===== config.mk =====
export PLATFORM = ihp-sg13g2
export DESIGN_NAME = csr_access_unit
export DESIGN_NICKNAME = d
export VERILOG_FILES = /design/src/rtl/csr_pkg.sv /design/src/rtl/csr_op_decode.sv /design/src/rtl/csr_access_unit.sv
export SDC_FILE = /design/constraint.sdc
export NUM_CORES = 1
export LEC_CHECK = 0
export ABC_AREA = 1
export BUFFER_PORTS_ARGS = -buffer_cell sg13g2_buf_2
export CAP_MARGIN = 40
export CORE_ASPECT_RATIO = 1.4
export CORE_MARGIN = 18
export CORE_UTILIZATION = 50
export CTS_CLUSTER_SIZE = 7
export DETAILED_ROUTE_END_ITERATION = 8
export GPL_TIMING_DRIVEN = 0
export MAX_ROUTING_LAYER = Metal4
export PLACE_DENSITY_LB_ADDON = 0.12
export SLEW_MARGIN = 40
export SYNTH_ARGS = -nofsm -noshare
export SYNTH_HDL_FRONTEND = slang
export SYNTH_HIERARCHICAL = 1
export SYNTH_SLANG_ARGS = --single-unit

===== constraint.sdc =====
create_clock -name clk_i -period 2.9 [get_ports clk_i]
set_input_delay 0 -clock clk_i [delete_from_list [all_inputs] [get_ports clk_i]]
set_output_delay 0 -clock clk_i [all_outputs]
set_load 0.02 [all_outputs]

===== src/rtl/csr_pkg.sv =====
// ----------------------------------------------------------------------------
// csr_pkg
// Shared definitions for the CSR access unit and its decoder:
//   - Zicsr funct3 encodings (register and immediate forms)
//   - access FSM state encoding
//   - CSR address constants and a read-only address helper
// ----------------------------------------------------------------------------
package csr_pkg;

    // Zicsr funct3 encodings
    localparam logic [2:0] CSR_F3_RW  = 3'b001;
    localparam logic [2:0] CSR_F3_RS  = 3'b010;
    localparam logic [2:0] CSR_F3_RC  = 3'b011;
    localparam logic [2:0] CSR_F3_RWI = 3'b101;
    localparam logic [2:0] CSR_F3_RSI = 3'b110;
    localparam logic [2:0] CSR_F3_RCI = 3'b111;

    // Address bits [11:10] == 2'b11 mark a read-only CSR
    localparam logic [1:0]  CSR_RO_PREFIX = 2'b11;
    localparam logic [11:0] CSR_MISA_ADDR = 12'h301;

    // Access FSM states
    typedef enum logic [1:0] {
        CSR_ST_IDLE   = 2'b00,
        CSR_ST_ACCESS = 2'b01,
        CSR_ST_RESP   = 2'b10
    } csr_state_e;

    // True when the address lies in the read-only CSR space
    function automatic logic csr_is_read_only(input logic [11:0] addr);
        return (addr[11:10] == CSR_RO_PREFIX);
    endfunction

endpackage


===== src/rtl/csr_op_decode.sv =====
// ----------------------------------------------------------------------------
// csr_op_decode
// Purely combinational decode of one Zicsr instruction into the set/clear
// masks driven on the CSR bus, plus the write-intent and illegal flags.
//
// Ports:
//   funct3_i        instruction funct3
//   src_i           rs1 value or zero-extended uimm
//   src_zero_i      rs1 == x0 or uimm == 0
//   addr_i          CSR address
//   set_o           bits to set on the bus
//   clear_o         bits to clear on the bus (never overlaps set_o)
//   write_intent_o  instruction architecturally writes the CSR
//   illegal_o       illegal funct3, or write intent to a read-only CSR
// ----------------------------------------------------------------------------
module csr_op_decode
    import csr_pkg::*;
(
    input  logic [2:0]  funct3_i,
    input  logic [31:0] src_i,
    input  logic        src_zero_i,
    input  logic [11:0] addr_i,
    output logic [31:0] set_o,
    output logic [31:0] clear_o,
    output logic        write_intent_o,
    output logic        illegal_o
);

    logic bad_funct3_s;
    logic unused_addr_s;

    // Only the read-only prefix bits of the address matter here
    assign unused_addr_s = ^addr_i[9:0];

    // Map funct3 onto set/clear masks; set-and-clear with src==0 stays a pure read
    always_comb begin
        set_o          = 32'h0000_0000;
        clear_o        = 32'h0000_0000;
        write_intent_o = 1'b0;
        bad_funct3_s   = 1'b0;
        case (funct3_i)
            CSR_F3_RW, CSR_F3_RWI: begin
                set_o          = src_i;
                clear_o        = ~src_i;
                write_intent_o = 1'b1;
            end
            CSR_F3_RS, CSR_F3_RSI: begin
                write_intent_o = ~src_zero_i;
                if (src_zero_i) begin
                    set_o = 32'h0000_0000;
                end else begin
                    set_o = src_i;
                end
            end
            CSR_F3_RC, CSR_F3_RCI: begin
                write_intent_o = ~src_zero_i;
                if (src_zero_i) begin
                    clear_o = 32'h0000_0000;
                end else begin
                    clear_o = src_i;
                end
            end
            default: begin
                bad_funct3_s = 1'b1;
            end
        endcase
        illegal_o = bad_funct3_s | (write_intent_o & csr_is_read_only(addr_i));
    end

endmodule


===== src/rtl/csr_access_unit.sv =====
// ----------------------------------------------------------------------------
// csr_access_unit
// Initiator side of the CSR register bus. Accepts one decoded Zicsr
// instruction from execute, runs an en/addr/set/clear bus cycle against the
// OR-combined CSR responders, captures the pre-write value on ack and returns
// rd data or an illegal-instruction flag.
//
// Configuration macro:
//   CSR_ACCESS_TIMEOUT_EN  defined: ACCESS waits up to TIMEOUT_CYCLES for ack
//                          undefined: ACCESS lasts exactly one cycle
//
// Ports:
//   clk_i, rst_i                  clock, synchronous active-high reset
//   req_valid_i / req_ready_o     request handshake (ready only in IDLE)
//   req_funct3_i, req_addr_i      instruction funct3 and CSR address
//   req_src_i, req_src_zero_i     rs1/uimm value and its "is zero" flag
//   csr_en_o, csr_addr_o          bus cycle strobe and address
//   csr_set_o, csr_clear_o        bus set/clear masks
//   csr_ack_i, csr_rdata_i        responder ack and pre-write value
//   resp_valid_o / resp_ready_i   response handshake
//   resp_rdata_o, resp_illegal_o  old CSR value, illegal-instruction flag
//   flush_i                       pipeline flush
// ----------------------------------------------------------------------------
module csr_access_unit
    import csr_pkg::*;
#(
    parameter int unsigned TIMEOUT_CYCLES = 4
) (
    input  logic        clk_i,
    input  logic        rst_i,
    input  logic        req_valid_i,
    output logic        req_ready_o,
    input  logic [2:0]  req_funct3_i,
    input  logic [11:0] req_addr_i,
    input  logic [31:0] req_src_i,
    input  logic        req_src_zero_i,
    output logic        csr_en_o,
    output logic [11:0] csr_addr_o,
    output logic [31:0] csr_set_o,
    output logic [31:0] csr_clear_o,
    input  logic        csr_ack_i,
    input  logic [31:0] csr_rdata_i,
    output logic        resp_valid_o,
    input  logic        resp_ready_i,
    output logic [31:0] resp_rdata_o,
    output logic        resp_illegal_o,
    input  logic        flush_i
);

    csr_state_e  state_q, state_d;
    logic        csr_en_q, csr_en_d;
    logic [11:0] csr_addr_q, csr_addr_d;
    logic [31:0] csr_set_q, csr_set_d;
    logic [31:0] csr_clear_q, csr_clear_d;
    logic        resp_valid_q, resp_valid_d;
    logic [31:0] resp_rdata_q, resp_rdata_d;
    logic        resp_illegal_q, resp_illegal_d;

    logic [31:0] dec_set_s;
    logic [31:0] dec_clear_s;
    logic        dec_illegal_s;
    logic        unused_wr_intent_s;
    logic        accept_s;

`ifdef CSR_ACCESS_TIMEOUT_EN
    // Counter value on the last permitted un-acked ACCESS cycle
    localparam logic [3:0] WAIT_LAST = 4'(TIMEOUT_CYCLES - 32'd1);
    logic [3:0] wait_cnt_q, wait_cnt_d;
`else
    logic unused_timeout_s;
    assign unused_timeout_s = (TIMEOUT_CYCLES == 32'd0);
`endif

    // Decode straight from the request so the pre-checks resolve at accept
    csr_op_decode u_decode (
        .funct3_i       (req_funct3_i),
        .src_i          (req_src_i),
        .src_zero_i     (req_src_zero_i),
        .addr_i         (req_addr_i),
        .set_o          (dec_set_s),
        .clear_o        (dec_clear_s),
        .write_intent_o (unused_wr_intent_s),
        .illegal_o      (dec_illegal_s)
    );

    // A flush in IDLE swallows the request offered in that cycle
    assign accept_s = req_valid_i & (state_q == CSR_ST_IDLE) & ~flush_i;

    // Next-state and registered-output computation
    always_comb begin
        state_d        = state_q;
        csr_en_d       = csr_en_q;
        csr_addr_d     = csr_addr_q;
        csr_set_d      = csr_set_q;
        csr_clear_d    = csr_clear_q;
        resp_valid_d   = resp_valid_q;
        resp_rdata_d   = resp_rdata_q;
        resp_illegal_d = resp_illegal_q;
`ifdef CSR_ACCESS_TIMEOUT_EN
        wait_cnt_d     = wait_cnt_q;
`endif
        case (state_q)
            CSR_ST_IDLE: begin
                if (accept_s) begin
                    if (dec_illegal_s) begin
                        // Rejected before any bus cycle: no side effects
                        state_d        = CSR_ST_RESP;
                        resp_valid_d   = 1'b1;
                        resp_rdata_d   = 32'h0000_0000;
                        resp_illegal_d = 1'b1;
                    end else begin
                        state_d     = CSR_ST_ACCESS;
                        csr_en_d    = 1'b1;
                        csr_addr_d  = req_addr_i;
                        csr_set_d   = dec_set_s;
                        csr_clear_d = dec_clear_s;
`ifdef CSR_ACCESS_TIMEOUT_EN
                        wait_cnt_d  = 4'd0;
`endif
                    end
                end else begin
                    state_d = CSR_ST_IDLE;
                end
            end
            CSR_ST_ACCESS: begin
                // flush_i is ignored here: the write may already have landed
                if (csr_ack_i) begin
                    state_d        = CSR_ST_RESP;
                    csr_en_d       = 1'b0;
                    csr_addr_d     = 12'h000;
                    csr_set_d      = 32'h0000_0000;
                    csr_clear_d    = 32'h0000_0000;
                    resp_valid_d   = 1'b1;
                    resp_rdata_d   = csr_rdata_i;
                    resp_illegal_d = 1'b0;
                end else begin
`ifdef CSR_ACCESS_TIMEOUT_EN
                    if (wait_cnt_q == WAIT_LAST) begin
                        state_d        = CSR_ST_RESP;
                        csr_en_d       = 1'b0;
                        csr_addr_d     = 12'h000;
                        csr_set_d      = 32'h0000_0000;
                        csr_clear_d    = 32'h0000_0000;
                        resp_valid_d   = 1'b1;
                        resp_rdata_d   = 32'h0000_0000;
                        resp_illegal_d = 1'b1;
                    end else begin
                        wait_cnt_d = wait_cnt_q + 4'd1;
                    end
`else
                    // No responder claimed the address
                    state_d        = CSR_ST_RESP;
                    csr_en_d       = 1'b0;
                    csr_addr_d     = 12'h000;
                    csr_set_d      = 32'h0000_0000;
                    csr_clear_d    = 32'h0000_0000;
                    resp_valid_d   = 1'b1;
                    resp_rdata_d   = 32'h0000_0000;
                    resp_illegal_d = 1'b1;
`endif
                end
            end
            CSR_ST_RESP: begin
                if (flush_i || resp_ready_i) begin
                    state_d        = CSR_ST_IDLE;
                    resp_valid_d   = 1'b0;
                    resp_rdata_d   = 32'h0000_0000;
                    resp_illegal_d = 1'b0;
                end else begin
                    state_d = CSR_ST_RESP;
                end
            end
            default: begin
                state_d        = CSR_ST_IDLE;
                csr_en_d       = 1'b0;
                csr_addr_d     = 12'h000;
                csr_set_d      = 32'h0000_0000;
                csr_clear_d    = 32'h0000_0000;
                resp_valid_d   = 1'b0;
                resp_rdata_d   = 32'h0000_0000;
                resp_illegal_d = 1'b0;
            end
        endcase
    end

    // State and output registers
    always_ff @(posedge clk_i) begin
        if (rst_i) begin
            state_q        <= CSR_ST_IDLE;
            csr_en_q       <= 1'b0;
            csr_addr_q     <= 12'h000;
            csr_set_q      <= 32'h0000_0000;
            csr_clear_q    <= 32'h0000_0000;
            resp_valid_q   <= 1'b0;
            resp_rdata_q   <= 32'h0000_0000;
            resp_illegal_q <= 1'b0;
`ifdef CSR_ACCESS_TIMEOUT_EN
            wait_cnt_q     <= 4'd0;
`endif
        end else begin
            state_q        <= state_d;
            csr_en_q       <= csr_en_d;
            csr_addr_q     <= csr_addr_d;
            csr_set_q      <= csr_set_d;
            csr_clear_q    <= csr_clear_d;
            resp_valid_q   <= resp_valid_d;
            resp_rdata_q   <= resp_rdata_d;
            resp_illegal_q <= resp_illegal_d;
`ifdef CSR_ACCESS_TIMEOUT_EN
            wait_cnt_q     <= wait_cnt_d;
`endif
        end
    end

    assign req_ready_o    = (state_q == CSR_ST_IDLE);
    assign csr_en_o       = csr_en_q;
    assign csr_addr_o     = csr_addr_q;
    assign csr_set_o      = csr_set_q;
    assign csr_clear_o    = csr_clear_q;
    assign resp_valid_o   = resp_valid_q;
    assign resp_rdata_o   = resp_rdata_q;
    assign resp_illegal_o = resp_illegal_q;

endmodule


# Word-level counts from Yosys, hierarchy flattened

Cells that the tools add are included.

Equal/unequal tests: 13
Muxes and demuxes: 32
Bitwise operators: 8
Reductions and logical operators: 9

Operators by type and width:

| operator                                                               | number |
|---|---|
| 32-bit two-way mux                                                     | 9 |
| 32-bit case mux with 2 select lines                                    | 4 |
| 32-bit case mux with 3 select lines                                    | 1 |
| 32-bit inverter                                                        | 1 |
| 12-bit two-way mux                                                     | 2 |
| 12-bit case mux with 2 select lines                                    | 1 |
| 3-bit equality test (second input constant)                            | 3 |
| 1-bit two-way mux                                                      | 7 |
| 3-bit by 2-bit equality test with 1-bit output (second input constant) | 2 |
| 2-bit two-way mux                                                      | 3 |
| 1-bit case mux with 3 select lines                                     | 2 |
| 2-bit case mux with 3 select lines                                     | 1 |
| 3-bit AND reduction                                                    | 2 |
| 2-bit OR reduction                                                     | 3 |
| 6-bit OR reduction                                                     | 1 |
| 2-bit equality test (second input constant)                            | 2 |
| 2-bit by 1-bit != test with 1-bit output (second input constant)       | 2 |
| 2-bit != test (second input constant)                                  | 2 |
| 1-bit case mux with 2 select lines                                     | 2 |
| 4-bit OR reduction                                                     | 1 |
| 1-bit bitwise AND                                                      | 3 |
| 3-bit by 1-bit equality test with 1-bit output (second input constant) | 1 |
| 1-bit inverter                                                         | 3 |
| 2-bit by 1-bit equality test with 1-bit output (second input constant) | 1 |
| 3 further kinds                                                        | 3 |

Register bits after elaboration: 113
Bits of input ports: 86
Output and inout bits: 112
Word-level logic and storage cells: 70

# Depth between registers and ports, before layout

Gate-level depths: netlist of run 1.

Word-level depth: 8
Gate-level depth with buffers: 13
Gate-level depth less buffers: 10

# Hierarchy

Netlist of run 1, hierarchy kept.

Modules (own cells, without submodules):

| module          | instances | cells an instance | area each (um^2) | seq. area each (um^2) |
|---|---|---|---|---|
| csr_access_unit | 1         | 582               | 10499.9          | 5535.7 |
| csr_op_decode   | 1         | 135               | 1326.3           | 0.0 |

# Least setup slack after synthesis of run 1

Ideal clock, no wire load.

Path type: flip-flop to flip-flop
Start point: register state_q[0]
End point: register csr_addr_q[0] (netlist: csr_addr_o[0])
Library setup time: 132 ps
Data arrival time: 908 ps
Required time: 2768 ps
Slack: 1860 ps
Stages on the path, launching flop included: 9
Path buffers: 4
Clock period less this slack: 1040 ps
Path through: dfrbpq_1 > buf_8 > nor2_2 > nand3_1 > buf_8 > buf_16 > buf_16 > nand3_1 > a21oi_2

Cells in the longest elaborated chain, start to end: 5
Elaborated cells on any way between the ends: 9
Those cells by class: 3 x eq/ne; 1 x mux; 3 x bitwise; 2 x reduce/logical

RTL lines:

| item                                                      | line                   | text |
|---|---|---|
| start: declaration                                        | csr_access_unit.sv:50  | `csr_state_e state_q, state_d;` |
| start signal: assignment                                  | csr_access_unit.sv:201 | `state_q <= state_d;` |
| 2-bit logical NOT *                                       | -                      |  |
| net req_ready_o                                           | csr_access_unit.sv:32  | `output logic req_ready_o,` |
| 1-bit bitwise AND (2 in a row)                            | csr_access_unit.sv:87  | `assign accept_s = req_valid_i & (state_q == CSR_ST_IDLE) & ~flush_i;` |
| 2-bit by 1-bit != test with 1-bit output (no source line) | -                      |  |
| 3-bit AND reduction (no source line)                      | -                      |  |
| end signal: assignment                                    | csr_access_unit.sv:203 | `csr_addr_q <= csr_addr_d;` |
| end: declaration                                          | csr_access_unit.sv:52  | `logic [11:0] csr_addr_q, csr_addr_d;` |

Mark *: on every way through the listed nets, which the timed path passes. The rest lies on a longest branch.
A chain may end at the register's enable or synchronous reset.

# Worst setup path in the final report of run 1

Start point: input port req_addr_i[10]
End point: register csr_clear_q[21] (netlist: csr_clear_o[21])

Cells in the longest elaborated chain, start to end: 5

RTL lines:

| item                                 | line                   | text |
|---|---|---|
| start: declaration                   | csr_access_unit.sv:34  | `input logic [11:0] req_addr_i,` |
| 2-bit equality test                  | csr_pkg.sv:31          | `return (addr[11:10] == CSR_RO_PREFIX);` |
| 1-bit bitwise AND                    | csr_op_decode.sv:67    | `illegal_o = bad_funct3_s \| (write_intent_o & csr_is_read_only(addr_i));` |
| 1-bit OR                             | csr_op_decode.sv:67    |  |
| net dec_illegal_s                    | csr_access_unit.sv:61  | `logic dec_illegal_s;` |
| 2-bit != test (no source line)       | -                      |  |
| 3-bit AND reduction (no source line) | -                      |  |
| end signal: assignment               | csr_access_unit.sv:205 | `csr_clear_q <= csr_clear_d;` |
| end: declaration                     | csr_access_unit.sv:54  | `logic [31:0] csr_clear_q, csr_clear_d;` |

The timed path passes the listed nets, and every way through them passes these cells.

==> results.sh, run 1 <==
export IMPL_grt_overflow=0
export IMPL_cp_top_family="buffers and inverters"
export IMPL_vias_per_cell=5.341
export IMPL_failed_checks="max-fanout violations"
export IMPL_path_max_fanout=8
export IMPL_detail_route_antenna_nets=0
export IMPL_cts_tree="built"
export IMPL_routed_via_count=6569
export IMPL_end_kind="flip-flop"
export IMPL_synth_avg_cell_area_um2=16.49
export IMPL_route_metal3_wl_um=13190
export IMPL_finalHoldViolCount=0
export IMPL_ios=198
export IMPL_grt_max_degree=17
export IMPL_fmax_mhz=463.0
export IMPL_cts_buffer_depth=3
export IMPL_drc=0
export IMPL_hold_class="primary input to flip-flop"
export IMPL_synth_area_um2=11830
export IMPL_cts_clk_slew_worst_paths_ps=30
export IMPL_cts_setup_buffers=0
export IMPL_cp_arrival_ps=2400
export IMPL_cellLeakagePower_nw=491.3
export IMPL_die_h_um=218.0
export IMPL_dp_hpwl_um=23310
export IMPL_cts_sinks=113
export IMPL_wirelength_um=31720
export IMPL_initial_core_util=0.5136
export IMPL_syn_to_final_growth_pct=50.40
export IMPL_ctsResizeCount=0
export IMPL_rsz0062_at_grt="false"
export IMPL_wl_metal2_um=17160
export IMPL_crit_type="primary input to flip-flop"
export IMPL_final_min_period_over_clock_period=0.7448
export IMPL_total_power_mw=5.158
export IMPL_ys_warn_count=4
export IMPL_drive_gt1_frac=0.3593
export IMPL_fin_nets=1303
export IMPL_slew_violations=0
export IMPL_drv_fanout=1
export IMPL_worst_path_most_repeated_cell="nand2_1"
export IMPL_root_buffer="buf_8"
export IMPL_io_buffers=195
export IMPL_cts_hold_fix_buffers=84
export IMPL_num_rows=47
export IMPL_cts_htree_levels=5
export IMPL_peakVddDrop_mv=4.051
export IMPL_path_buf_inv=10
export IMPL_place_area_um2=14830
export IMPL_wl_metal4_um=1366
export IMPL_antenna_found_initial=0
export IMPL_finalWeightedCongestion=0.7471
export IMPL_slowest_delay_ps=370
export IMPL_antennaDiodeCount=0
export IMPL_slowest_stage="dlygate4sd3_1"
export IMPL_setup_ws_ps=740.1
export IMPL_cts_buffers_inserted=49
export IMPL_ys_seq_area_frac=0.4681
export IMPL_final_area_um2=17790
export IMPL_power_density_nw_per_um2=290.0
export IMPL_slew_headroom=0.8406
export IMPL_fin_skew_ps=7.110
export IMPL_core_area_um2=23020
export IMPL_crit_chain="dlygate4sd3_1 > buf_2 > nand2_1 > inv_1 > nand2_1 > nand2_1 > inv_1 > nand3_1 > buf_8 > buf_1 > buf_16 > buf_1 > buf_16 > nand3_1 > a21oi_2 > dlygate4sd3_1"
export IMPL_worst_pin_slew_ps=399.8
export IMPL_dieArea_um2=36180
export IMPL_drtIter0Drc=352
export IMPL_grt_pass1_vias=6782
export IMPL_ys_ff_latch=113
export IMPL_critPathLaunchType="primary input"
export IMPL_dr_pass1_iters=5
export IMPL_setup_tns_final_ps=0
export IMPL_dp_slack_ps=533.1
export IMPL_period_minus_slack_ps=2160
export IMPL_taps=0
export IMPL_fp_dieW_um=166.0
export IMPL_yosysUniqueCellTypes=22
export IMPL_clk_latency_ps=370
export IMPL_cp_required_ps=3140
export IMPL_max_cap_violations=0
export IMPL_outcome="finished, violations left"
export IMPL_syn_inst=717
export IMPL_wl_per_cell_um=25.79
export IMPL_grt_first_pass_wirelength_um=48050
export IMPL_grt_usage=0.1627
export IMPL_fill_cells=979
export IMPL_setup_viol=0
==> flip-flops by register name (all words and copies together), names as in the netlist <==
| signal | flops |
|---|---|
| csr_addr_o | 12 |
| csr_clear_o | 32 |
| csr_en_o | 1 |
| csr_set_o | 32 |
| resp_illegal_o | 1 |
| resp_rdata_o | 32 |
| resp_valid_o | 1 |
| state_q | 2 |
==> cells in the final DEF (no fill, tap or decap), types with 28 or more instances in the layout <==
cell	count
nand2b_1	76
nor2_2	31
buf_1	69
dlygate4sd3_1	84
inv_1	30
o21ai_1	28
buf_2	202
nand3_1	78
dfrbpq_1	113
buf_8	53
tiehi	113
a21oi_1	40
a21oi_2	65
nor2_1	50
nand2_1	99
==> report_power, final <==
group	internal (mW)	switching (mW)
Sequential	2.21	0.0246
Clock	1.65	0.661
Combinational	0.297	0.317
==> worst paths after layout <==
kind / startpoint / to / slack (ps) / depth (start not counted)
min reg2reg: csr_set_o[4] / csr_set_o[4] / 300 / 2
max: req_addr_i[10] / csr_clear_o[21] / 740 / 16
min: req_funct3_i[0] / csr_clear_o[25] / 80 / 7
max reg2reg: state_q[0] / csr_clear_o[21] / 790 / 11
==> per-layer routing <==
layer / vias up / part of all wire / track usage
Metal5: - / 0 / -
Metal4: 0 / 0.043 / 0.002886
Metal3: 214 / 0.42 / 0.1689
Metal2: 3017 / 0.54 / 0.3144
Metal1: 3338 / - / -
==> cells by family (layout without fill, tap and decap cells) <==
kind of cell / Yosys count / count (layout) / synth area share
other: 1 / 113 / 0.0006137
AND/OR/NAND/NOR: 391 / 391 / 0.2930
flip-flops: 113 / 113 / 0.4681
AO/OA/AOI/OAI: 133 / 133 / 0.1319
buffers and inverters: 79 / 480 / 0.1063
==> synthesized netlist by cell type <==
| master | count | share of area |
|---|---|---|
| nor2_1 | 50 | 0.031 |
| buf_4 | 14 | 0.017 |
| nand2_1 | 99 | 0.061 |
| buf_16 | 7 | 0.027 |
| nor2b_1 | 2 | 0.0015 |
| nand2b_1 | 76 | 0.058 |
| buf_8 | 20 | 0.040 |
| dfrbpq_1 | 113 | 0.47 |
| nor2b_2 | 24 | 0.026 |
| inv_4 | 1 | 0.00092 |
| nand3_1 | 78 | 0.060 |
| tiehi | 1 | 0.00061 |
| inv_2 | 4 | 0.0025 |
| buf_2 | 7 | 0.0054 |
| nor2_2 | 31 | 0.029 |
| o21ai_1 | 28 | 0.021 |
| inv_1 | 15 | 0.0069 |
| a21oi_1 | 40 | 0.031 |
| nor3_1 | 6 | 0.0046 |
| buf_1 | 11 | 0.0068 |
| nand2_2 | 25 | 0.023 |
| a21oi_2 | 65 | 0.080 |
==> worst register-to-register path: cells and delay by family (launching register included) <==
kind,cells,stage delay (ps)
AND/OR/NAND/NOR,3,210
flip-flops,1,180
AO/OA/AOI/OAI,1,70
buffers and inverters,7,1520
==> final cells by class <==
| type | instances | area (um^2) | area share |
|---|---|---|---|
| buffer | 59 | 1136 | 0.06386 |
| clock buffer | 49 | 1504 | 0.08457 |
| clock inverter | 15 | 81.65 | 0.004590 |
| inverter | 20 | 121.6 | 0.006835 |
| multi-input combinational | 524 | 5026 | 0.2826 |
| sequential | 113 | 5536 | 0.3112 |
| tie | 113 | 820.1 | 0.04611 |
| timing repair buffer | 337 | 3562 | 0.2002 |
==> stage by stage <==
step,utilization,hold WS (ps),std cells
3_3_place_gp,0.6258,187.3,1024
4_1_cts,0.7725,57.20,1230
2_1_floorplan,-,122.2,829
3_5_place_dp,0.6441,190.2,1082
6_report,0.7725,80.41,1230
5_1_grt,0.7725,82.20,1230
No activity file was read; power rests on OpenSTA's default activity.
==> run 2, diff against run 1 <==
- clock period: 2.9 -> 2.1 ns (I/O delays scaled with it)
==> run 2 against run 1 <==
The run still ends with max-fanout violations unresolved. Global-route usage barely moved. First-iteration DRC count fell by 7.1%. Utilization fell by 0.13 points. Flip-flop and latch count did not move. Wire length barely moved. Worst hold slack got worse by 0.98 ps. Register-to-register slack got worse by 550 ps. Final cell count fell by 0.16%.
==> results.sh, run 2 (synthesized netlist as in run 1, its figures left out) <==
export IMPL_finalWeightedCongestion=0.7471
export IMPL_fmax_mhz=525.2
export IMPL_detail_route_antenna_nets=0
export IMPL_critPathLaunchType="primary input"
export IMPL_grt_first_pass_wirelength_um=47990
export IMPL_wl_metal2_um=17490
export IMPL_clk_latency_ps=370
export IMPL_cts_tree="built"
export IMPL_cts_htree_levels=5
export IMPL_antennaDiodeCount=0
export IMPL_final_common_cell="buf_2"
export IMPL_path_max_fanout=8
export IMPL_seqPwrFrac=0.433
export IMPL_initial_core_util=0.5136
export IMPL_rsz0062_at_grt="false"
export IMPL_cp_required_ps=2330
export IMPL_place_area_um2=14830
export IMPL_dieArea_um2=36180
export IMPL_slowest_stage="dlygate4sd3_1"
export IMPL_fin_util=0.7712
export IMPL_cts_setup_buffers=0
export IMPL_power_share_clock=0.448
export IMPL_root_buffer="buf_8"
export IMPL_fin_skew_ps=9.564
export IMPL_num_rows=47
export IMPL_cellLeakagePower_nw=493.3
export IMPL_period_minus_slack_ps=1904
export IMPL_fin_hold_ws_ps=79.42
export IMPL_worst_pin_slew_ps=369.4
export IMPL_drive_gt1_frac=0.3607
export IMPL_antenna_found_initial=0
export IMPL_switching_share=0.1950
export IMPL_failed_checks="max-fanout violations"
export IMPL_route_metal3_wl_um=13220
export IMPL_final_area_um2=17760
export IMPL_taps=0
export IMPL_highest_signal_layer="Metal4"
export IMPL_power_density_nw_per_um2=401.3
export IMPL_dr_pass1_iters=5
export IMPL_slew_violations=0
export IMPL_hold_class="primary input to flip-flop"
export IMPL_final_cell_mix="buf_2, dfrbpq_1, tiehi, nand2_1, dlygate4sd3_1"
export IMPL_p_sw_mw=1.389
export IMPL_dp_hpwl_um=23310
export IMPL_io_buffers=195
export IMPL_fp_dieW_um=166.0
export IMPL_drtIter0Drc=327
export IMPL_slowest_delay_ps=340
export IMPL_crit_type="primary input to flip-flop"
export IMPL_peakVddDrop_mv=5.856
export IMPL_end_kind="flip-flop"
export IMPL_combPwrFrac=0.119
export IMPL_crit_chain="dlygate4sd3_1 > buf_2 > nand2_1 > inv_1 > nand2_1 > nand2_1 > inv_1 > nand3_1 > buf_8 > buf_1 > buf_16 > buf_2 > buf_16 > buf_1 > nand3_1 > a21oi_2"
export IMPL_path_buf_inv=10
export IMPL_fill_cells=977
export IMPL_drv_fanout=1
export IMPL_die_h_um=218.0
export IMPL_final_min_period_over_clock_period=0.9066
export IMPL_drc=0
export IMPL_grt_overflow=0
export IMPL_routed_via_count=6571
export IMPL_max_cap_violations=0
export IMPL_slew_headroom=0.8527
export IMPL_power_internal_mw=5.735
export IMPL_setup_viol=0
export IMPL_dp_cells=1082
export IMPL_cts_buffers_inserted=49
export IMPL_cp_top_family="buffers and inverters"
export IMPL_wirelength_um=31740
export IMPL_core_area_um2=23020
export IMPL_ios=198
export IMPL_cts_sinks=113
export IMPL_grt_usage=0.1626
export IMPL_grt_pass1_vias=6776
export IMPL_cts_clk_slew_worst_paths_ps=20
export IMPL_vias_per_cell=5.351
export IMPL_worst_path_most_repeated_cell="nand2_1"
export IMPL_syn_to_final_growth_pct=50.14
export IMPL_cp_arrival_ps=2140
export IMPL_fin_cells=1228
export IMPL_cts_buffer_depth=3
export IMPL_wl_per_cell_um=25.85
export IMPL_setup_tns_final_ps=0
export IMPL_finalHoldViolCount=0
export IMPL_wl_metal4_um=1032
export IMPL_outcome="finished, violations left"
export IMPL_grt_max_degree=17
export IMPL_fin_nets=1301
## run 2: changes by cell type in the layout (fill, tap and decap cells not counted), sizes merged
| cell | delta |
|---|---|
| dlygate4sd3 | -2 |
## run 2: layer usage
metal | up-vias | track usage
Metal2 | 3031 | 0.3138
Metal3 | 210 | 0.1689
Metal5 | - | -
Metal4 | 0 | 0.002886
Metal1 | 3330 | -
## run 2: tightest hold or removal path, delay by kind of cell
kind	cells	cell delay [ps]
compound gates	3	120
buf+inv	3	220
simple gates	1	40
## run 2: what timing repair did
item,CTS,global route
resized for setup,0,1
endpoints found under the hold margin,111,0
endpoints found under the setup margin,0,32
hold buffers,82,0
## run 2: cell type report
class	count	area, um^2	share of cell area
Sequential cell	113	5536	0.3118
Multi-Input combinational cell	524	5026	0.2831
Timing Repair Buffer	335	3531	0.1989
Clock buffer	49	1504	0.08471
Buffer	59	1136	0.06397
Tie cell	113	820.1	0.04619
Inverter	20	121.6	0.006847
Clock inverter	15	81.65	0.004598
## run 2: power groups by stage
stage | clock network [mW] | registers (mW) | logic (mW)
after detailed placement | 0 | 3.11 | 0.731
after global placement | 0 | 3.10 | 0.691
after floorplan | 0 | 3.16 | 0.412
final | 3.19 | 3.09 | 0.848
after CTS | 3.20 | 3.08 | 0.831
after global routing | 3.33 | 3.09 | 0.910
## run 2: path summary, 6_finish.rpt
path,endpoint,start,depth (start not counted),slack (ps)
setup / recovery,csr_clear_o[29],req_addr_i[10],16,200
hold / removal,csr_clear_o[19],req_funct3_i[0],7,80
setup reg to reg,csr_clear_o[29],state_q[0],11,240
hold reg to reg,csr_set_o[4],csr_set_o[4],2,300
## run 2: metrics by stage
stage	setup WS, ps	power (mW)
global route	56.15	7.331
CTS	57.61	7.111
finish	196.1	7.125
global placement	836.1	3.794
detailed placement	-266.9	3.836
floorplan	1060	3.570
